The PDK used here is ASAP7 with modified .lib files: the timing, capacitance and power values were changed, while the .lef, .gds and wire RC files are unchanged. All results below are for the modified .lib, and differ from what the original PDK gives.

--- config.mk ---
export PLATFORM = asap7
export DESIGN_NAME = heartbeat_monitor
export DESIGN_NICKNAME = d
export VERILOG_FILES = /design/src/rtl/heartbeat_monitor.sv
export SDC_FILE = /design/constraint.sdc
export NUM_CORES = 1
export LEC_CHECK = 0
export BC_NLDM_LIB_FILES = /design/modified/asap7sc7p5t_AO_RVT_FF_nldm_211120.lib /design/modified/asap7sc7p5t_INVBUF_RVT_FF_nldm_220122.lib /design/modified/asap7sc7p5t_OA_RVT_FF_nldm_211120.lib /design/modified/asap7sc7p5t_SIMPLE_RVT_FF_nldm_211120.lib /design/modified/asap7sc7p5t_SEQ_RVT_FF_nldm_220123.lib
export BUFFER_PORTS_ARGS = -buffer_cell BUFx2_ASAP7_75t_R
export CORE_ASPECT_RATIO = 0.5
export CORE_MARGIN = 1
export CORE_UTILIZATION = 46
export CORNER = BC
export CTS_CLUSTER_DIAMETER = 5
export CTS_CLUSTER_SIZE = 10
export DETAILED_ROUTE_END_ITERATION = 16
export GPL_ROUTABILITY_DRIVEN = 0
export PLACE_DENSITY = 0.69
export SYNTH_ARGS = -nofsm -noshare
export SYNTH_HDL_FRONTEND = slang
export SYNTH_SLANG_ARGS = --single-unit
--- constraint.sdc ---
# times in ps, capacitances in fF
create_clock -name clk_input -period 250 [get_ports clk_input]
set_input_delay 37.5 -clock clk_input [delete_from_list [all_inputs] [get_ports clk_input]]
set_output_delay 37.5 -clock clk_input [all_outputs]
set_load 5 [all_outputs]
--- src/rtl/heartbeat_monitor.sv ---
// Heartbeat monitor: synchronises a slow toggling input, measures its half-period,
// checks it against a legal window and flags loss of the heartbeat.
module heartbeat_monitor #(
  parameter logic [23:0] HALF_MIN = 24'd8000000,
  parameter logic [23:0] HALF_MAX = 24'd8800000,
  parameter logic [23:0] TIMEOUT  = 24'd12000000
) (
  input  logic        clk_input,
  input  logic        rst,
  input  logic        hb_in,
  input  logic        enable,
  input  logic        clr_err,
  output logic        alive,
  output logic        fault,
  output logic        range_err,
  output logic [23:0] half_period,
  output logic        period_valid,
  output logic [15:0] edge_count
);

  localparam int unsigned CNT_W  = 24;
  localparam int unsigned EC_W   = 16;
  localparam int unsigned GOOD_W = 2;
  localparam int unsigned SYNC_W = 3;

  typedef enum logic [1:0] {IDLE, ACQUIRE, TRACK, LOST} state_t;

  state_t              state, state_n;
  logic [SYNC_W-1:0]   sync;
  logic [CNT_W-1:0]    cnt, cnt_n, cnt_inc, meas;
  logic [GOOD_W-1:0]   good, good_n, good_inc;
  logic                alive_n, fault_n, range_err_n, period_valid_n;
  logic [CNT_W-1:0]    half_period_n;
  logic [EC_W-1:0]     edge_count_n;
  logic                edge_det, in_range, timeout_hit;

  // Synchroniser plus history flop; runs regardless of enable so no stale edge appears on re-enable
  always_ff @(posedge clk_input or posedge rst) begin
    if (rst) sync <= '0;
    else     sync <= {sync[SYNC_W-2:0], hb_in};
  end

  assign edge_det    = sync[1] ^ sync[2];
  assign cnt_inc     = (cnt == {CNT_W{1'b1}}) ? cnt : cnt + CNT_W'(1);
  assign meas        = cnt + CNT_W'(1);
  assign in_range    = (meas >= HALF_MIN) && (meas <= HALF_MAX);
  assign timeout_hit = (cnt == TIMEOUT - CNT_W'(1));
  assign good_inc    = (good == {GOOD_W{1'b1}}) ? good : good + GOOD_W'(1);

  always_ff @(posedge clk_input or posedge rst) begin
    if (rst) begin
      state        <= IDLE;
      cnt          <= '0;
      good         <= '0;
      alive        <= 1'b0;
      fault        <= 1'b0;
      range_err    <= 1'b0;
      half_period  <= '0;
      period_valid <= 1'b0;
      edge_count   <= '0;
    end else begin
      state        <= state_n;
      cnt          <= cnt_n;
      good         <= good_n;
      alive        <= alive_n;
      fault        <= fault_n;
      range_err    <= range_err_n;
      half_period  <= half_period_n;
      period_valid <= period_valid_n;
      edge_count   <= edge_count_n;
    end
  end

  // Next-state and datapath; sticky flags clear on clr_err unless set this same cycle
  always_comb begin
    state_n        = state;
    cnt_n          = cnt_inc;
    good_n         = good;
    alive_n        = alive;
    fault_n        = fault & ~clr_err;
    range_err_n    = range_err & ~clr_err;
    half_period_n  = half_period;
    period_valid_n = 1'b0;
    edge_count_n   = edge_count;

    if (!enable) begin
      state_n = IDLE;
      cnt_n   = '0;
      good_n  = '0;
      alive_n = 1'b0;
    end else begin
      if (edge_det) begin
        cnt_n        = '0;
        edge_count_n = edge_count + EC_W'(1);
      end
      case (state)
        IDLE: begin
          state_n = ACQUIRE;
          cnt_n   = '0;
        end
        ACQUIRE: begin
          if (edge_det) begin
            state_n = TRACK;
          end else if (timeout_hit) begin
            state_n = LOST;
            fault_n = 1'b1;
            good_n  = '0;
            alive_n = 1'b0;
          end
        end
        TRACK: begin
          if (edge_det) begin
            half_period_n  = meas;
            period_valid_n = 1'b1;
            if (in_range) begin
              good_n  = good_inc;
              alive_n = (good_inc >= GOOD_W'(2));
            end else begin
              range_err_n = 1'b1;
              good_n      = '0;
              alive_n     = 1'b0;
            end
          end else if (timeout_hit) begin
            state_n = LOST;
            fault_n = 1'b1;
            good_n  = '0;
            alive_n = 1'b0;
          end
        end
        LOST: begin
          if (edge_det) state_n = ACQUIRE;
        end
        default: state_n = IDLE;
      endcase
    end
  end

endmodule
--- asap7_excerpts/config.mk ---
# Excerpt of asap7/config.mk
# The design's config.mk overrides what is set with ?=.
export DONT_USE_CELLS          = *x1p*_ASAP7* *xp*_ASAP7*
export DONT_USE_CELLS          += SDF* ICG*
export IO_PLACER_H             ?= M4
export IO_PLACER_V             ?= M5
export MIN_ROUTING_LAYER       ?= M2
export MIN_CLK_ROUTING_LAYER   ?= M4
export MAX_ROUTING_LAYER       ?= M7
--- asap7_excerpts/tech.lef ---
# Excerpt of asap7/lef/asap7_tech_1x_201209.lef
LAYER M1
  TYPE ROUTING ;
  DIRECTION VERTICAL ;
  PITCH 0.036 ;
  WIDTH 0.018 ;
END M1
LAYER M2
  TYPE ROUTING ;
  DIRECTION HORIZONTAL ;
  WIDTH 0.018 ;
  PITCH 0.045 0.036 ;
END M2
LAYER M3
  TYPE ROUTING ;
  DIRECTION VERTICAL ;
  PITCH 0.036 ;
  WIDTH 0.018 ;
END M3
LAYER M4
  TYPE ROUTING ;
  DIRECTION HORIZONTAL ;
  PITCH 0.048 ;
  WIDTH 0.024 ;
END M4
LAYER M5
  TYPE ROUTING ;
  DIRECTION VERTICAL ;
  PITCH 0.048 ;
  WIDTH 0.024 ;
END M5
LAYER M6
  TYPE ROUTING ;
  DIRECTION HORIZONTAL ;
  PITCH 0.064 ;
  WIDTH 0.032 ;
END M6
LAYER M7
  TYPE ROUTING ;
  DIRECTION VERTICAL ;
  PITCH 0.064 ;
  WIDTH 0.032 ;
  TYPE ROUTING ;
  DIRECTION VERTICAL ;
END M7
# Excerpt of asap7/lef/asap7sc7p5t_28_R_1x_220121a.lef
SITE asap7sc7p5t
  CLASS CORE ;
  SIZE 0.054 BY 0.270 ;
END asap7sc7p5t
--- asap7_excerpts/setRC.tcl ---
# Excerpt of asap7/setRC.tcl
# Resistance in kohm and capacitance in fF, per um of wire. Final timing uses extracted values instead.
set_layer_rc -layer M2 -resistance 4.62311E-02 -capacitance 1.84542E-01
set_layer_rc -layer M3 -resistance 3.63251E-02 -capacitance 1.53955E-01
set_layer_rc -layer M4 -resistance 2.03083E-02 -capacitance 1.89434E-01
set_layer_rc -layer M5 -resistance 1.93005E-02 -capacitance 1.71593E-01
set_layer_rc -layer M6 -resistance 1.18619E-02 -capacitance 1.76146E-01
set_layer_rc -layer M7 -resistance 1.25311E-02 -capacitance 1.47030E-01
set_wire_rc -signal -resistance 3.23151E-02 -capacitance 1.73323E-01
set_wire_rc -clock -resistance 5.13971E-02 -capacitance 1.44549E-01
--- asap7_excerpts/modified/cells.lib ---
/* Modified .lib (not the original ASAP7 values) */
/* An excerpt, not the whole library; the values are the modified ones that the flow read. It holds,
   for a selection of cell families, the type with the most total area after synthesis of run 1.
   Some cells of the worst setup path after synthesis of run 1 are included. Some of that path's
   arcs have their delay table, with only the index points near the path's slews and loads. Where
   several tables fit an arc's edges, the slowest sets its delay; tables that set no delay on this
   path are left out. Further tables are examples, with their first few index points only. Units and
   nominal conditions, the same in each file, are given once. Other cells, attributes and tables are
   omitted. */
/* /design/modified/asap7sc7p5t_AO_RVT_FF_nldm_211120.lib (modified) */
library (asap7sc7p5t_AO_RVT_FF_nldm_211120) {
  delay_model : table_lookup;
  capacitive_load_unit (1,ff);
  leakage_power_unit : "1pW";
  time_unit : "1ps";
  voltage_unit : "1V";
  input_threshold_pct_fall : 50;
  input_threshold_pct_rise : 50;
  nom_voltage : 0.77;
  output_threshold_pct_fall : 50;
  output_threshold_pct_rise : 50;
  slew_lower_threshold_pct_fall : 10;
  slew_lower_threshold_pct_rise : 10;
  slew_upper_threshold_pct_fall : 90;
  slew_upper_threshold_pct_rise : 90;
  lu_table_template (delay_template_7x7_x1) {
    variable_1 : input_net_transition;
    variable_2 : total_output_net_capacitance;
  }
  power_lut_template (power_template_7x7_x1) {
    variable_1 : input_transition_time;
    variable_2 : total_output_net_capacitance;
  }
  cell (AO21x1_ASAP7_75t_R) {
    area : 0.08748;
    leakage_power () {
      value : 38.5471;
    }
    pin (Y) {
      direction : output;
      function : "(A1 * A2) + (B)";
      internal_power () {
        related_pin : "B";
        when : "(!A1 * !A2)";
        rise_power (power_template_7x7_x1) {
          index_1 ("5, 10");
          index_2 ("0.72, 1.44, 2.88");
          values ( \
            "0.0610359, 0.0639073, 0.0663974", \
            "0.0581052, 0.060468, 0.0630454" \
          );
        }
      }
    }
    pin (A1) {
      direction : input;
      capacitance : 0.483606;
      rise_capacitance : 0.483606;
      fall_capacitance : 0.477046;
    }
    pin (A2) {
      direction : input;
      capacitance : 0.494655;
      rise_capacitance : 0.494655;
      fall_capacitance : 0.494521;
    }
    pin (B) {
      direction : input;
      capacitance : 0.494881;
      rise_capacitance : 0.488918;
      fall_capacitance : 0.494881;
    }
  }
  cell (AO32x1_ASAP7_75t_R) {
    area : 0.11664;
    pin (Y) {
      direction : output;
      function : "(A1 * A2 * A3) + (B1 * B2)";
      timing () {
        related_pin : "A3";
        timing_sense : positive_unate;
        timing_type : combinational;
        when : "(A1 * A2 * !B1 * !B2)";
        cell_rise (delay_template_7x7_x1) {
          index_1 ("5, 10");
          index_2 ("0.72, 1.44, 2.88");
          values ( \
            "15.0581, 17.2806, 21.1183", \
            "15.6969, 17.9227, 21.7662" \
          );
        }
      }
    }
    pin (A1) {
      direction : input;
      capacitance : 0.433628;
      rise_capacitance : 0.429806;
      fall_capacitance : 0.433628;
    }
    pin (A2) {
      direction : input;
      capacitance : 0.366395;
      rise_capacitance : 0.366395;
      fall_capacitance : 0.363783;
    }
    pin (A3) {
      direction : input;
      capacitance : 0.403609;
      rise_capacitance : 0.403609;
      fall_capacitance : 0.400789;
    }
    pin (B1) {
      direction : input;
      capacitance : 0.379009;
      rise_capacitance : 0.378424;
      fall_capacitance : 0.379009;
    }
    pin (B2) {
      direction : input;
      capacitance : 0.345609;
      rise_capacitance : 0.345609;
      fall_capacitance : 0.341605;
    }
  }
}
/* /design/modified/asap7sc7p5t_INVBUF_RVT_FF_nldm_220122.lib (modified) */
library (asap7sc7p5t_INVBUF_RVT_FF_nldm_211120) {
  lu_table_template (delay_template_7x7_x1) {
    variable_1 : input_net_transition;
    variable_2 : total_output_net_capacitance;
  }
  cell (BUFx2_ASAP7_75t_R) {
    area : 0.0729;
    leakage_power () {
      value : 46.0987;
    }
    pin (Y) {
      direction : output;
      function : "A";
    }
    pin (A) {
      direction : input;
      capacitance : 0.403929;
      rise_capacitance : 0.403929;
      fall_capacitance : 0.403694;
    }
  }
  cell (BUFx6f_ASAP7_75t_R) {
    area : 0.1458;
    pin (Y) {
      direction : output;
      function : "A";
      timing () {
        related_pin : "A";
        timing_sense : positive_unate;
        timing_type : combinational;
        cell_rise (delay_template_7x7_x1) {
          index_1 ("5, 10");
          index_2 ("2.88, 5.76, 11.52");
          values ( \
            "11.0678, 12.7495, 15.6576", \
            "12.6276, 14.3008, 17.1837" \
          );
        }
      }
    }
    pin (A) {
      direction : input;
      capacitance : 0.933212;
      rise_capacitance : 0.933212;
      fall_capacitance : 0.930734;
    }
  }
  cell (INVx1_ASAP7_75t_R) {
    area : 0.04374;
    leakage_power () {
      value : 23.8098;
    }
    pin (Y) {
      direction : output;
      function : "!A";
      timing () {
        related_pin : "A";
        timing_sense : negative_unate;
        timing_type : combinational;
        cell_rise (delay_template_7x7_x1) {
          index_1 ("5, 10, 20");
          index_2 ("0.72, 1.44");
          values ( \
            "4.53029, 6.25288", \
            "5.8195, 7.71972", \
            "7.64398, 10.168" \
          );
        }
      }
    }
    pin (A) {
      direction : input;
      capacitance : 0.642693;
      rise_capacitance : 0.642657;
      fall_capacitance : 0.642693;
    }
  }
}
/* /design/modified/asap7sc7p5t_OA_RVT_FF_nldm_211120.lib (modified) */
library (asap7sc7p5t_OA_RVT_FF_nldm_211120) {
  lu_table_template (delay_template_7x7_x1) {
    variable_1 : input_net_transition;
    variable_2 : total_output_net_capacitance;
  }
  cell (OA31x2_ASAP7_75t_R) {
    area : 0.2187;
    pin (Y) {
      direction : output;
      function : "(A1 * B1) + (A2 * B1) + (A3 * B1)";
      timing () {
        related_pin : "A1";
        timing_sense : positive_unate;
        timing_type : combinational;
        cell_fall (delay_template_7x7_x1) {
          index_1 ("5, 10");
          index_2 ("2.88, 5.76");
          values ( \
            "18.5896, 22.5222", \
            "19.4514, 23.3904" \
          );
        }
      }
    }
    pin (A1) {
      direction : input;
      capacitance : 0.888942;
      rise_capacitance : 0.872445;
      fall_capacitance : 0.888942;
    }
    pin (A2) {
      direction : input;
      capacitance : 0.892861;
      rise_capacitance : 0.878381;
      fall_capacitance : 0.892861;
    }
    pin (A3) {
      direction : input;
      capacitance : 1.05441;
      rise_capacitance : 1.05441;
      fall_capacitance : 1.05296;
    }
    pin (B1) {
      direction : input;
      capacitance : 0.506109;
      rise_capacitance : 0.506109;
      fall_capacitance : 0.499262;
    }
  }
  cell (OAI21x1_ASAP7_75t_R) {
    area : 0.11664;
    leakage_power () {
      value : 39.3771;
    }
    pin (Y) {
      direction : output;
      function : "(!A1 * !A2) + (!B)";
    }
    pin (A1) {
      direction : input;
      capacitance : 1.12768;
      rise_capacitance : 1.12768;
      fall_capacitance : 1.11468;
    }
    pin (A2) {
      direction : input;
      capacitance : 0.981817;
      rise_capacitance : 0.980625;
      fall_capacitance : 0.981817;
    }
    pin (B) {
      direction : input;
      capacitance : 1.25479;
      rise_capacitance : 1.25423;
      fall_capacitance : 1.25479;
    }
  }
}
/* /design/modified/asap7sc7p5t_SIMPLE_RVT_FF_nldm_211120.lib (modified) */
library (asap7sc7p5t_SIMPLE_RVT_FF_nldm_250407) {
  lu_table_template (delay_template_7x7) {
    variable_1 : input_net_transition;
    variable_2 : total_output_net_capacitance;
  }
  power_lut_template (power_template_7x7) {
    variable_1 : input_transition_time;
    variable_2 : total_output_net_capacitance;
  }
  cell (AND2x2_ASAP7_75t_R) {
    area : 0.08748;
    cell_leakage_power : 56.6615;
    leakage_power () {
      value : 56.6615;
    }
    pin (Y) {
      direction : output;
      function : "(A * B)";
    }
    pin (A) {
      direction : input;
      capacitance : 0.441111;
      rise_capacitance : 0.441111;
      fall_capacitance : 0.432304;
    }
    pin (B) {
      direction : input;
      capacitance : 0.450069;
      rise_capacitance : 0.449388;
      fall_capacitance : 0.450069;
    }
  }
  cell (AND4x2_ASAP7_75t_R) {
    area : 0.11664;
    pin (Y) {
      direction : output;
      function : "(A * B * C * D)";
      timing () {
        related_pin : "C";
        timing_sense : positive_unate;
        timing_type : combinational;
        cell_rise (delay_template_7x7) {
          index_1 ("10, 20");
          index_2 ("1.44, 2.88");
          values ( \
            "36.3981, 40.8476", \
            "38.3687, 42.8144" \
          );
        }
      }
    }
    pin (A) {
      direction : input;
      capacitance : 0.512341;
      rise_capacitance : 0.511499;
      fall_capacitance : 0.512341;
    }
    pin (B) {
      direction : input;
      capacitance : 0.478641;
      rise_capacitance : 0.478641;
      fall_capacitance : 0.470118;
    }
    pin (C) {
      direction : input;
      capacitance : 0.476866;
      rise_capacitance : 0.476866;
      fall_capacitance : 0.468068;
    }
    pin (D) {
      direction : input;
      capacitance : 0.490696;
      rise_capacitance : 0.490696;
      fall_capacitance : 0.481159;
    }
  }
  cell (NAND2x1_ASAP7_75t_R) {
    area : 0.08748;
    cell_leakage_power : 35.7812;
    leakage_power () {
      value : 35.7812;
    }
    pin (Y) {
      direction : output;
      function : "(!A) + (!B)";
      timing () {
        related_pin : "A";
        timing_sense : negative_unate;
        timing_type : combinational;
        cell_rise (delay_template_7x7) {
          index_1 ("5, 10");
          index_2 ("0.72, 1.44, 2.88");
          values ( \
            "6.2815, 7.90333, 11.0559", \
            "7.60912, 9.24064, 12.4147" \
          );
        }
      }
    }
    pin (A) {
      direction : input;
      capacitance : 0.949502;
      rise_capacitance : 0.949502;
      fall_capacitance : 0.919873;
    }
    pin (B) {
      direction : input;
      capacitance : 0.950884;
      rise_capacitance : 0.949467;
      fall_capacitance : 0.950884;
    }
  }
  cell (NOR2x1_ASAP7_75t_R) {
    area : 0.08748;
    cell_leakage_power : 26.6063;
    leakage_power () {
      value : 26.6063;
    }
    pin (Y) {
      direction : output;
      function : "(!A * !B)";
    }
    pin (A) {
      direction : input;
      capacitance : 0.795291;
      rise_capacitance : 0.768508;
      fall_capacitance : 0.795291;
    }
    pin (B) {
      direction : input;
      capacitance : 0.806059;
      rise_capacitance : 0.806059;
      fall_capacitance : 0.804628;
    }
  }
  cell (NOR3x1_ASAP7_75t_R) {
    area : 0.16038;
    pin (Y) {
      direction : output;
      function : "(!A * !B * !C)";
      timing () {
        related_pin : "C";
        timing_sense : negative_unate;
        timing_type : combinational;
        cell_rise (delay_template_7x7) {
          index_1 ("10, 20, 40");
          index_2 ("0.72, 1.44");
          values ( \
            "10.3416, 12.3857", \
            "11.9291, 14.1861", \
            "13.9411, 16.5082" \
          );
        }
      }
    }
    pin (A) {
      direction : input;
      capacitance : 1.04772;
      rise_capacitance : 1.04772;
      fall_capacitance : 1.04428;
    }
    pin (B) {
      direction : input;
      capacitance : 1.01944;
      rise_capacitance : 0.983471;
      fall_capacitance : 1.01944;
    }
    pin (C) {
      direction : input;
      capacitance : 0.990756;
      rise_capacitance : 0.950876;
      fall_capacitance : 0.990756;
    }
  }
  cell (OR3x1_ASAP7_75t_R) {
    area : 0.08748;
    cell_leakage_power : 40.0437;
    leakage_power () {
      value : 40.0437;
    }
    pin (Y) {
      direction : output;
      function : "(A) + (B) + (C)";
    }
    pin (A) {
      direction : input;
      capacitance : 0.496808;
      rise_capacitance : 0.496808;
      fall_capacitance : 0.495875;
    }
    pin (B) {
      direction : input;
      capacitance : 0.466022;
      rise_capacitance : 0.45711;
      fall_capacitance : 0.466022;
    }
    pin (C) {
      direction : input;
      capacitance : 0.491164;
      rise_capacitance : 0.481204;
      fall_capacitance : 0.491164;
    }
  }
  cell (OR5x1_ASAP7_75t_R) {
    area : 0.11664;
    pin (Y) {
      direction : output;
      function : "(A) + (B) + (C) + (D) + (E)";
      timing () {
        related_pin : "B";
        timing_sense : positive_unate;
        timing_type : combinational;
        cell_fall (delay_template_7x7) {
          index_1 ("20, 40");
          index_2 ("0.72, 1.44, 2.88");
          values ( \
            "26.9681, 29.7604, 34.2834", \
            "30.5348, 33.3653, 37.9251" \
          );
        }
      }
    }
    pin (A) {
      direction : input;
      capacitance : 0.431178;
      rise_capacitance : 0.431178;
      fall_capacitance : 0.429731;
    }
    pin (B) {
      direction : input;
      capacitance : 0.397083;
      rise_capacitance : 0.388424;
      fall_capacitance : 0.397083;
    }
    pin (C) {
      direction : input;
      capacitance : 0.39556;
      rise_capacitance : 0.386481;
      fall_capacitance : 0.39556;
    }
    pin (D) {
      direction : input;
      capacitance : 0.395869;
      rise_capacitance : 0.386084;
      fall_capacitance : 0.395869;
    }
    pin (E) {
      direction : input;
      capacitance : 0.426853;
      rise_capacitance : 0.416445;
      fall_capacitance : 0.426853;
    }
  }
  cell (TIEHIx1_ASAP7_75t_R) {
    area : 0.04374;
    cell_leakage_power : 0.717822;
    leakage_power () {
      value : 0.717822;
    }
    pin (H) {
      direction : output;
      function : "1";
    }
  }
  cell (XNOR2x2_ASAP7_75t_R) {
    area : 0.16038;
    cell_leakage_power : 77.1825;
    leakage_power () {
      value : 77.1825;
    }
    pin (Y) {
      direction : output;
      function : "(A * B) + (!A * !B)";
      timing () {
        related_pin : "A";
        timing_sense : non_unate;
        timing_type : combinational;
        cell_rise (delay_template_7x7) {
          index_1 ("5, 10, 20");
          index_2 ("1.44, 2.88");
          values ( \
            "16.7956, 18.6322", \
            "17.7315, 19.5724", \
            "19.3694, 21.2081" \
          );
        }
      }
      internal_power () {
        related_pin : "B";
        rise_power (power_template_7x7) {
          index_1 ("5, 10");
          index_2 ("1.44, 2.88, 5.76");
          values ( \
            "0.845632, 0.858977, 0.870302", \
            "0.837553, 0.8501, 0.862118" \
          );
        }
      }
    }
    pin (A) {
      direction : input;
      capacitance : 0.790035;
      rise_capacitance : 0.785356;
      fall_capacitance : 0.790035;
    }
    pin (B) {
      direction : input;
      capacitance : 0.740468;
      rise_capacitance : 0.740468;
      fall_capacitance : 0.670298;
    }
  }
}
/* /design/modified/asap7sc7p5t_SEQ_RVT_FF_nldm_220123.lib (modified) */
library (asap7sc7p5t_SEQ_RVT_FF_nldm_220123) {
  lu_table_template (delay_template_7x7) {
    variable_1 : input_net_transition;
    variable_2 : total_output_net_capacitance;
  }
  power_lut_template (passive_power_template_7x1) {
    variable_1 : input_transition_time;
  }
  cell (DFFASRHQNx1_ASAP7_75t_R) {
    area : 0.37908;
    leakage_power () {
      value : 93.4288;
    }
    pin (QN) {
      direction : output;
      function : "IQN";
      timing () {
        related_pin : "CLK";
        timing_sense : non_unate;
        timing_type : rising_edge;
        cell_fall (delay_template_7x7) {
          index_1 ("5, 10");
          index_2 ("1.44, 2.88");
          values ( \
            "49.7421, 57.5106", \
            "51.6328, 59.4022" \
          );
        }
      }
    }
    pin (CLK) {
      direction : input;
      capacitance : 0.447805;
      rise_capacitance : 0.447805;
      fall_capacitance : 0.447633;
      internal_power () {
        when : "(!D * !RESETN * !SETN * !QN)";
        rise_power (passive_power_template_7x1) {
          index_1 ("5, 10");
          values ( \
            "0.250875, 0.247245" \
          );
        }
      }
    }
    pin (D) {
      direction : input;
      capacitance : 0.554852;
      rise_capacitance : 0.554852;
      fall_capacitance : 0.552255;
    }
    pin (RESETN) {
      direction : input;
      capacitance : 0.714589;
      rise_capacitance : 0.714589;
      fall_capacitance : 0.71227;
    }
    pin (SETN) {
      direction : input;
      capacitance : 1.03637;
      rise_capacitance : 1.03428;
      fall_capacitance : 1.03637;
    }
    ff (IQN,IQNN) {
      clear : "!SETN";
      clocked_on : "CLK";
      next_state : "!D";
      preset : "!RESETN";
    }
  }
}
(results with the modified .lib)
After elaboration in Yosys (flattened, before gate mapping)
Cells that the tools add are included.

storage, ports and cells
  memories = 0
  word-level logic and storage cells = 72
  flip-flop bits (word level) = 75
  bits in read-only memories = 0
  bits in latches = 0
  RAM bits = 0
  output and inout port bits = 44

cells by class
  shift-type cells = 0
  order comparisons = 3
  multipliers = 0
  reductions and logical operators = 7
  eq/ne operators = 11
  multiplexer cells = 34
  bitwise operators = 4
  div/mod/pow operators = 0
  add/sub/neg operators = 3

operators with widths
  operator                 number
  $mux W24                 4
  $eq A24 B24 Y1 const B   2
  $add A24 B1 Y24 const B  1
  $ge A24 B23 Y1 const B   1
  $le A24 B24 Y1 const B   1
  $mux W2                  11
  $add A16 B1 Y16 const B  1
  $mux W1                  16
  $ne A3 B3 Y1 const B     3
  $pmux W2 S4              1
  $eq A2 B2 Y1 const B     3
  $reduce_and A2 Y1        3
  $ne A4 B3 Y1 const B     1
  $pmux W2 S2              1
  $ne A3 B1 Y1 const B     1
  $reduce_and A3 Y1        1
  $add A2 B1 Y2 const B    1
  $and A1 B1 Y1            2
  $eq A2 B1 Y1 const B     1
  $ge A2 B2 Y1 const B     1
  $logic_not A2 Y1         1
  $pmux W1 S2              1
  $reduce_or A2 Y1         1
  $logic_and A1 B1 Y1      1
  2 further kinds          2

Longest topological paths before layout
Gate-level depths: netlist of run 1.

  depth after elaboration = 7
  gate-level depth with buffers = 12

The excerpt's cells in the synthesized netlist of run 1
cells by type
  cell type                      number  total area (µm²)
  DFFASRHQNx1                    75      28.431
  AO21x1                         50      4.374
  XNOR2x2                        20      3.208
  INVx1                          63      2.756
  AND2x2                         31      2.712
  OR3x1                          25      2.187
  OAI21x1                        14      1.633
  BUFx2                          14      1.021
  NOR2x1                         9       0.787
  BUFx6f                         5       0.729
  NAND2x1                        7       0.612
  NOR3x1                         3       0.481
  OR5x1                          4       0.467
  OA31x2                         2       0.437
  AO32x1                         3       0.350
  AND4x2                         1       0.117
  TIEHIx1                        1       0.044
  types not in the excerpt (18)  66      7.567
  total                          393     57.912

Slew, load and delay along the worst setup path after synthesis of run 1
OpenSTA, ideal clock, no wires.

launch
  path type = register to register
  clock arrival at the launching flip-flop = 0.0 ps

arc by arc
  cell type    timing arc  edge in and out  input transition (ps)  load capacitance (fF)  cell delay (ps)  output arrival (ps)
  DFFASRHQNx1  CLK -> QN   rise -> fall     0.0                    2.63                   54.3             54.3
  OR5x1        B -> Y      fall -> fall     31.4                   0.93                   29.8             84.1
  BUFx6f       A -> Y      fall -> fall     11.2                   5.14                   14.9             99.0
  OR4x1        B -> Y      fall -> fall     7.8                    0.93                   22.1             121.0
  BUFx6f       A -> Y      fall -> fall     10.1                   7.16                   15.5             136.6
  OA31x2       A1 -> Y     fall -> fall     9.4                    3.24                   19.8             156.4
  NOR3x1       C -> Y      fall -> rise     13.6                   1.38                   12.9             169.3
  AND4x2       C -> Y      rise -> rise     17.5                   1.99                   39.6             208.8
  OA21x2       A1 -> Y     rise -> rise     18.6                   0.77                   17.4             226.2
  AO32x1       A3 -> Y     rise -> rise     6.6                    0.93                   15.9             242.2
  BUFx6f       A -> Y      rise -> rise     9.8                    0.55                   11.2             253.4

end of the path
  arrival time = 253.4 ps
  data required time = 232.2 ps
  setup slack = -21.1 ps

(results with the modified .lib)
==> results.toml, run 1 <==
[status]
status = "complete, no violations"

[final_layout]
design_area_um2 = 70.8
fin_util = 0.572
nNetsFinal = 556
final_cells = 613
final_layout_size_suffix_gt1_frac = 0.360
antenna_cells = 0
area_growth_pct = 22.3

[place]
postPlaceCellArea_um2 = 68.0
place_hpwl_um = 763
dp_cells = 591
port_buffers = 48
dpl_worst_slack_ps = -2.74

[floorplanning]
io_pins = 49
rows = 29
fp.dieH_um = 9.93
die_area_um2 = 177
core_um2 = 124
initial_core_util = 0.467
die_w_um = 17.9

[synth]
synth_compound_area_frac = 0.167
synth_cell_type_count = 35
syn_inst = 393
synthTopCellsByArea = "DFFASRHQNx1, AO21x1, XNOR2x2, INVx1, AND2x2"
async_reset_ff_frac = 1.00
ys_seq_area_frac = 0.491
syn_area_um2 = 57.9
synth_common_cells = "DFFASRHQNx1, INVx1, AO21x1, AND2x2, OR3x1"
synthAdderAreaFrac = 0
yosysMostFrequentCell = "DFFASRHQNx1"
yosys_register_bits = 75
syn_avg_cell_area_um2 = 0.147
ys.flop_type = "DFFASRHQNx1"
synth_simple_gate_area_share = 0.180
yosysWarnings = 1
synth_comb_area_leader = "simple AND/OR/NAND/NOR gates"
yosysTopAreaCellShare = 0.491
synth_top_cell_by_area = "DFFASRHQNx1"
synth_xor_area_frac = 0.0803

[sta]
period_minus_slack_ps = 248
setup_violations = 0
holdWs_ps = 5.64
max_slew_margin = 0.624
setup_tns_ps = 0
fin_ws_ps = 2.37
finalCritPeriodShare = 0.991
fin_worst_skew_ps = 2.62
rsz0062_at_grt = "yes"
fmax_ghz = 4.04
hold_violations = 0
worst_pin_slew_ps = 120
drv_slew = 0

[pwr]
finalPower_mw = 0.785
power_density_mw_per_mm2 = 11100
irDropWorstVdd_mv = 4.82
p_leak_nw = 21.0

[clocking]
tritoncts = "done"
root_buffer = "BUFx4"
htree_levels = 3
cts_sinks = 75
clk_latency_ps = 44
clk_pin_slew_ps = 17
cts_buffers = 9
clockBufferDepth = 2

[detailed_routing]
vias = 3991
wl_per_cell_um = 1.71
via_per_inst = 6.51
drtIter0Drc = 79
drt_wl_total_um = 1050
firstDrtPassIters = 3
drcViolationCount = 0
ant_nets = 0

[worst_setup_path]
path_class = "reg2reg"
path_max_fanout = 7
cp-startpoint = "cnt[4]"
cp-start-kind = "flop"
arrival_ps = 275
end_kind = "flop"
timing.rr.start = "cnt[4]"
crit_required_ps = 278

[run]
drv_cap = 0

[hold_path]
holdCritStartpoint = "clr_err"
hold_class = "in2reg"

[grt]
grt_pass1_wl_um = 1690
track_usage = 0.0731
grt_pass1_vias = 3672
grt_max_degree = 46
grt.overflow.total = 0
==> critical path, stage by stage, from the launching register on <==
cell and delay, ps:
DFFASRHQNx1 51, OR5x1 35, BUFx3 20, OR3x1 22, OR2x2 20, AO222x2 26
AND4x2 21, BUFx3 14, OA31x2 16, OAI21x1 5
==> cell families (layout without fill, tap and decap cells) <==
family                    Yosys count  after routing
other                               1             75
buffers and inverters              84            171
AOI/OAI and AO/OA                  92             92
and+or+nand+nor                   112            113
DFF                                75             75
xor gates and xnor gates           29             29
==> final timing paths <==
kind	endpoint	slack (ps)	cells after the start
max reg2reg	range_err	2	9
min in group asynchronous	period_valid	11	2
min	fault	6	3
max in group asynchronous	cnt[1]	175	3
min reg2reg	sync[1]	37	1
max	range_err	2	9
==> repair_timing <==
item	in CTS	in global routing
setup buffers	0	3
hold buffers	3	0
cloned	0	1
gates resized for setup	1	2
setup endpoints to repair	4	4
pin swaps	0	2
hold endpoints to repair	2	0
==> cell usage in the layout (no fill, tap or decap), drive strengths merged, types with 4 or more instances in the layout <==
| master | Yosys | final |
|---|---|---|
| AND2 | 31 | 31 |
| AND3 | 7 | 7 |
| AND4 | 4 | 4 |
| AO21 | 50 | 50 |
| AOI21 | 4 | 4 |
| BUF | 21 | 106 |
| DFFASRHQN | 75 | 75 |
| INV | 63 | 65 |
| NAND2 | 7 | 7 |
| NOR2 | 9 | 9 |
| OA21 | 11 | 11 |
| OAI21 | 14 | 14 |
| OR2 | 11 | 11 |
| OR3 | 25 | 25 |
| OR4 | 9 | 10 |
| OR5 | 4 | 4 |
| TIEHI | 1 | 75 |
| XNOR2 | 20 | 20 |
| XOR2 | 9 | 9 |
==> routing by layer <==
metal	up-vias	global-route usage	routed length, um
M6	0	0	0
M2	2209	0.178	442
M5	0	0.0198	29
M4	40	0.0281	104
M3	210	0.135	471
M1	1532	-	-
M7	-	0	0
==> sequential cells by signal (all words and copies together), names as in the netlist <==
register and flops:
edge_count 16, range_err 1, alive 1, sync 3, state 2, period_valid 1
fault 1, cnt 24, half_period 24, good 2
==> area by class of cell <==
type | count | area, um^2
Clock buffer | 13 | 1.97
Clock inverter | 2 | 0.146
Fill cell | 683 | 53.1
Inverter | 63 | 2.77
Multi-Input combinational cell | 234 | 24.8
Sequential cell | 75 | 28.4
Tap cell | 58 | 1.69
Tie cell | 75 | 3.28
Timing Repair Buffer | 93 | 7.68
==> report_power, final <==
| group | switching [mW] | total [mW] | internal [mW] |
|---|---|---|---|
| clock | 0.143 | 0.282 | 0.139 |
| combinational | 0.137 | 0.212 | 0.0747 |
| sequential | 0.0284 | 0.291 | 0.263 |
(Power assumes the default switching activity.)
==> inputs of run 2 (changes only) <==
--- a/config.mk
+++ b/config.mk
@@ -19,3 +19,4 @@
 export SYNTH_ARGS = -nofsm -noshare
 export SYNTH_HDL_FRONTEND = slang
 export SYNTH_SLANG_ARGS = --single-unit
+export TNS_END_PERCENT = 1
==> constraint.sdc (replaced) <==
# times in ps, capacitances in fF
create_clock -name clk_input -period 250 [get_ports clk_input]
set_input_delay 50 -clock clk_input [delete_from_list [all_inputs] [get_ports clk_input]]
set_output_delay 50 -clock clk_input [all_outputs]
set_load 5 [all_outputs]
(results with the modified .lib)
==> run 2 against run 1 <==
Die area is the same. Wire length shrank 1.9%. Sequential share of layout area grew 0.27 points. Hold slack gained 0.40 ps. Power shrank 8.5%. Clock skew shrank 0.26 ps. Largest power group unchanged. Clock power shrank 23%.
==> results.toml, run 2 (same netlist as run 1, synthesis figures left out) <==
[worst_setup_path]
path_common_cell = "OR5x1"
critPathSlowestCell = "DFFASRHQNx1"
max_stage_delay_ps = 52
crit_chain = "OR5x1 > OR4x2 > NOR2x1 > BUFx6f > XNOR2x2 > OR5x1 > AO32x1 > OAI21x1"
arrival_ps = 274
timing.rr.start = "cnt[0]"
timing.rr.end = "range_err"
r2r_setup_slack_ps = 3
r2r_cells = 8
cp-start-kind = "flop"
path_class = "reg2reg"
path_max_fanout = 5
crit_required_ps = 277
end_kind = "flop"

[clocking]
htree_levels = 3
root_buffer = "BUFx4"
clk_latency_ps = 43
cts_buffers = 9
clockBufferDepth = 2
tritoncts = "done"
clk_pin_slew_ps = 16
cts_sinks = 75

[sta]
max_slew_margin = 0.757
worst_pin_slew_ps = 77.8
period_minus_slack_ps = 247
setup_tns_ps = 0
rsz0062_at_grt = "yes"
hold_violations = 0
drv_slew = 0
fin_worst_skew_ps = 2.36
finalCritPeriodShare = 0.989
setup_violations = 0
fmax_ghz = 4.04

[hold_path]
hold_class = "in2async"

[pwr]
p_leak_nw = 21.0
finalPower_mw = 0.718
irDropWorstVdd_mv = 5.75
power_density_mw_per_mm2 = 10200

[floorplanning]
die_w_um = 17.9
fp.dieH_um = 9.93
core_um2 = 124
initial_core_util = 0.467
rows = 29
io_pins = 49
die_area_um2 = 177

[detailed_routing]
via_per_inst = 6.45
drcViolationCount = 0
vias = 3959
drt_wl_total_um = 1030
firstDrtPassIters = 4
wl_per_cell_um = 1.67
ant_nets = 0
drtIter0Drc = 96

[place]
postPlaceCellArea_um2 = 68.2
port_buffers = 48
dp_cells = 593
place_hpwl_um = 767

[status]
status = "complete, no violations"

[final_layout]
area_growth_pct = 21.5
design_area_um2 = 70.3
nFillCells = 706
mostFrequentLayoutCells = "DFFASRHQNx1, TIEHIx1, INVx1"
multiInputGateArea_um2 = 24.9
regArea_um2 = 28.4
antenna_cells = 0
nNetsFinal = 557
final_cells = 614
largestRegisters = "cnt (24), half_period (24), edge_count (16)"
final_layout_size_suffix_gt1_frac = 0.363

[grt]
track_usage = 0.0713
grt.overflow.total = 0
grt_pass1_vias = 3511
grt_pass1_wl_um = 1650
grt_max_degree = 34

[run]
drv_cap = 0
run 2: worst max-delay path by stage:
stage / from / endpoint / slack (ps) / depth (start not counted)
2_1_floorplan: cnt[1] / good[0] / -21 / 10
3_3_place_gp: cnt[4] / alive / 2 / 8
3_5_place_dp: cnt[3] / alive / 0.1 / 8
4_1_cts: cnt[3] / alive / 1 / 8
5_1_grt: cnt[0] / range_err / -2 / 8
6_report: cnt[0] / range_err / 3 / 8
run 2: area by class of cell:
class | count | area share
clock inverters | 5 | 0.00497
flip-flops and latches | 75 | 0.404
well taps | 58 | 0.0240
repair buffers | 94 | 0.112
inverters | 63 | 0.0394
clock buffers | 10 | 0.0151
tie cells | 75 | 0.0466
multi-input cells | 234 | 0.354
run 2: worst max-delay path: cells and delay by family, from the launching register on:
family / cells / cell delay (ps)
buf+inv: 1 / 15
simple gates: 4 / 107
xor+xnor: 1 / 20
flops: 1 / 52
compound gates: 2 / 34
run 2: through the flow:
stage	hold WS [ps]	setup WS, ps	utilization
2_1_floorplan	35.8	-20.7	-
3_3_place_gp	36.4	2.42	0.550
3_5_place_dp	36.4	0.114	0.550
4_1_cts	5.29	1.50	0.562
5_1_grt	4.68	-2.42	0.568
6_report	6.04	2.63	0.568
run 2: timing repair:
| action | CTS | global route |
|---|---|---|
| pin swaps | 0 | 9 |
| hold buffers | 1 | 0 |
| setup endpoints to repair | 4 | 4 |
| setup buffers | 0 | 4 |
| gates cloned | 0 | 1 |
| hold endpoints to repair | 1 | 0 |
| resized for setup | 1 | 6 |
run 2: report_power, final:
| group | internal (mW) | switching (mW) |
|---|---|---|
| Combinational | 0.0743 | 0.136 |
| Clock | 0.0743 | 0.142 |
| Sequential | 0.263 | 0.0286 |
| Total | 0.411 | 0.307 |
run 2: per-layer routing:
metal | global-route usage | vias up | routed length (um)
M5 | 0.0189 | 0 | 24
M6 | 0 | 0 | 0
M1 | - | 1534 | -
M2 | 0.176 | 2181 | 432
M4 | 0.0250 | 32 | 103
M3 | 0.132 | 212 | 467
M7 | 0 | - | 0
==> inputs of run 3 (changes only) <==
--- a/config.mk
+++ b/config.mk
@@ -15,7 +15,8 @@
 export CTS_CLUSTER_SIZE = 10
 export DETAILED_ROUTE_END_ITERATION = 16
 export GPL_ROUTABILITY_DRIVEN = 0
-export PLACE_DENSITY = 0.69
+export GPL_TIMING_DRIVEN = 0
+export PLACE_DENSITY = 0.67
 export SYNTH_ARGS = -nofsm -noshare
 export SYNTH_HDL_FRONTEND = slang
 export SYNTH_SLANG_ARGS = --single-unit
==> constraint.sdc (replaced) <==
# times in ps, capacitances in fF
create_clock -name clk_input -period 240 [get_ports clk_input]
set_input_delay 48 -clock clk_input [delete_from_list [all_inputs] [get_ports clk_input]]
set_output_delay 48 -clock clk_input [all_outputs]
set_load 5 [all_outputs]
(results with the modified .lib)
==> run 3 against run 2 <==
The flow now finishes with violations (setup timing). Via count shrank 2.0%. Wire length grew 2.9%. First-iteration DRC count shrank 16%. Utilization grew 0.22 points. Clock-buffer cell count grew 2. Cell count shrank 1.1%. Combinational power grew 6%. Power grew 11%. Critical path type unchanged. Highest routed layer unchanged.
==> results.toml, run 3 (same netlist as run 1, synthesis figures left out) <==
[status]
status = "complete, but fails checks"
violations = "setup timing"

[worst_setup_path]
path_class = "reg2reg"
arrival_ps = 289
path_max_fanout = 5
cp-start-kind = "flop"
end_kind = "flop"
crit_required_ps = 269

[grt]
grt.overflow.total = 0
grt_pass1_vias = 3484
m3_usage = 0.135
grt_use_m2 = 0.186
top_usage_layer = "M2"
grt_max_degree = 47
track_usage = 0.0751
grt_pass1_wl_um = 1700
use_m4 = 0.0294

[detailed_routing]
ant_nets = 0
vias = 3878
wl_m4_um = 108
firstDrtPassIters = 4
drtIter0Drc = 81
drt_wl_total_um = 1060
wl_m2_um = 452
via_per_inst = 6.39
wl_per_cell_um = 1.74
drcViolationCount = 0
wl_m3_um = 469

[sta]
fmax_ghz = 3.85
period_minus_slack_ps = 260
max_slew_margin = 0.729
finalCritPeriodShare = 1.08
setup_violations = 9
fin_ws_ps = -19.6
drv_slew = 0
worst_pin_slew_ps = 86.9
holdWs_ps = 4.23
hold_violations = 0
rsz0062_at_grt = "yes"
fin_worst_skew_ps = 3.04

[final_layout]
largestRegisters = "cnt (24), half_period (24), edge_count (16)"
final_layout_size_suffix_gt1_frac = 0.364
area_growth_pct = 22.0
nNetsFinal = 550
multiInputGateArea_um2 = 24.9
nFillCells = 690
regArea_um2 = 28.4
mostFrequentLayoutCells = "DFFASRHQNx1, TIEHIx1, INVx1"
antenna_cells = 0

[floorplanning]
die_w_um = 17.9
core_um2 = 124
fp.dieH_um = 9.93
io_pins = 49
die_area_um2 = 177
rows = 29
initial_core_util = 0.467

[clocking]
clockBufferDepth = 2
root_buffer = "BUFx4"
cts_buffers = 9
cts_sinks = 75
htree_levels = 3
clk_pin_slew_ps = 17
clk_latency_ps = 45
tritoncts = "done"

[place]
place_hpwl_um = 756
port_buffers = 48
dpl_worst_slack_ps = -44.9

[hold_path]
hold_class = "in2reg"

[pwr]
power_density_mw_per_mm2 = 11300
p_leak_nw = 21.0
irDropWorstVdd_mv = 6.00

[run]
drv_cap = 0
==> run 3: cell count changes in the layout (fill, tap and decap cells not counted), moves of 2 or more <==
cell | before | now
OR3x2 | 0 | 2
BUFx2 | 49 | 57
OR3x1 | 25 | 23
BUFx4f | 0 | 2
BUFx3 | 39 | 22
BUFx16f | 0 | 3
==> run 3: layout make-up <==
class | instances | area share
buffer | 17 | 0.0254
clock buffer | 12 | 0.0233
clock inverter | 3 | 0.00289
inverter | 63 | 0.0392
multi-input combinational | 233 | 0.353
sequential | 75 | 0.403
tap | 58 | 0.0239
tie | 75 | 0.0464
timing repair buffer | 71 | 0.0834
==> run 3: final timing paths <==
check | from | endpoint | slack (ps) | cells after the start
max in group asynchronous | rst | cnt[21] | 171 | 3
hold reg to reg | sync[0] | sync[1] | 36 | 1
setup reg to reg | cnt[7] | good[1] | -20 | 9
hold / removal | clr_err | fault | 4 | 2
setup / recovery | cnt[7] | good[1] | -20 | 9
min in group asynchronous | rst | period_valid | 8 | 2
==> run 3: where the power goes <==
group,internal (mW),switching [mW]
combinational,0.0789,0.143
clock,0.121,0.150
sequential,0.273,0.0301
total,0.473,0.323
==> run 3: metrics by stage <==
| step | power (mW) | utilization | instance area, um^2 | TNS, ps | instances |
|---|---|---|---|---|---|
| 2_1_floorplan | 0.481 | - | 61.1 | -104 | 467 |
| 3_3_place_gp | 0.528 | 0.535 | 66.3 | -594 | 573 |
| 3_5_place_dp | 0.531 | 0.538 | 66.7 | -616 | 574 |
| 4_1_cts | 0.803 | 0.568 | 70.3 | -282 | 604 |
| 5_1_grt | 0.828 | 0.570 | 70.6 | -156 | 607 |
| 6_report | 0.796 | 0.570 | 70.6 | -85.9 | 607 |
==> run 3: critical path: stages (launching register included) <==
cell and delay, ps:
DFFASRHQNx1 62, OR3x1 23, OR4x1 27, BUFx6f 16
OR4x1 26, NAND2x1 9, AND4x2 36, BUFx3 15
OA21x2 14, AO22x2 13
==> run 3: per-layer routing <==
layer,part of all wire,vias up
M7,0,-
M6,0,0
M5,0.026,0
M4,0.10,33
M3,0.44,203
M2,0.43,2125
M1,-,1517
==> run 3: repair_timing <==
action	4_1_cts	5_1_grt
resized for setup	17	7
setup buffers	13	7
pin swaps	15	18
gates cloned	1	0
hold buffers	1	0
setup endpoints to repair	35	37
endpoints found under the hold margin	1	0
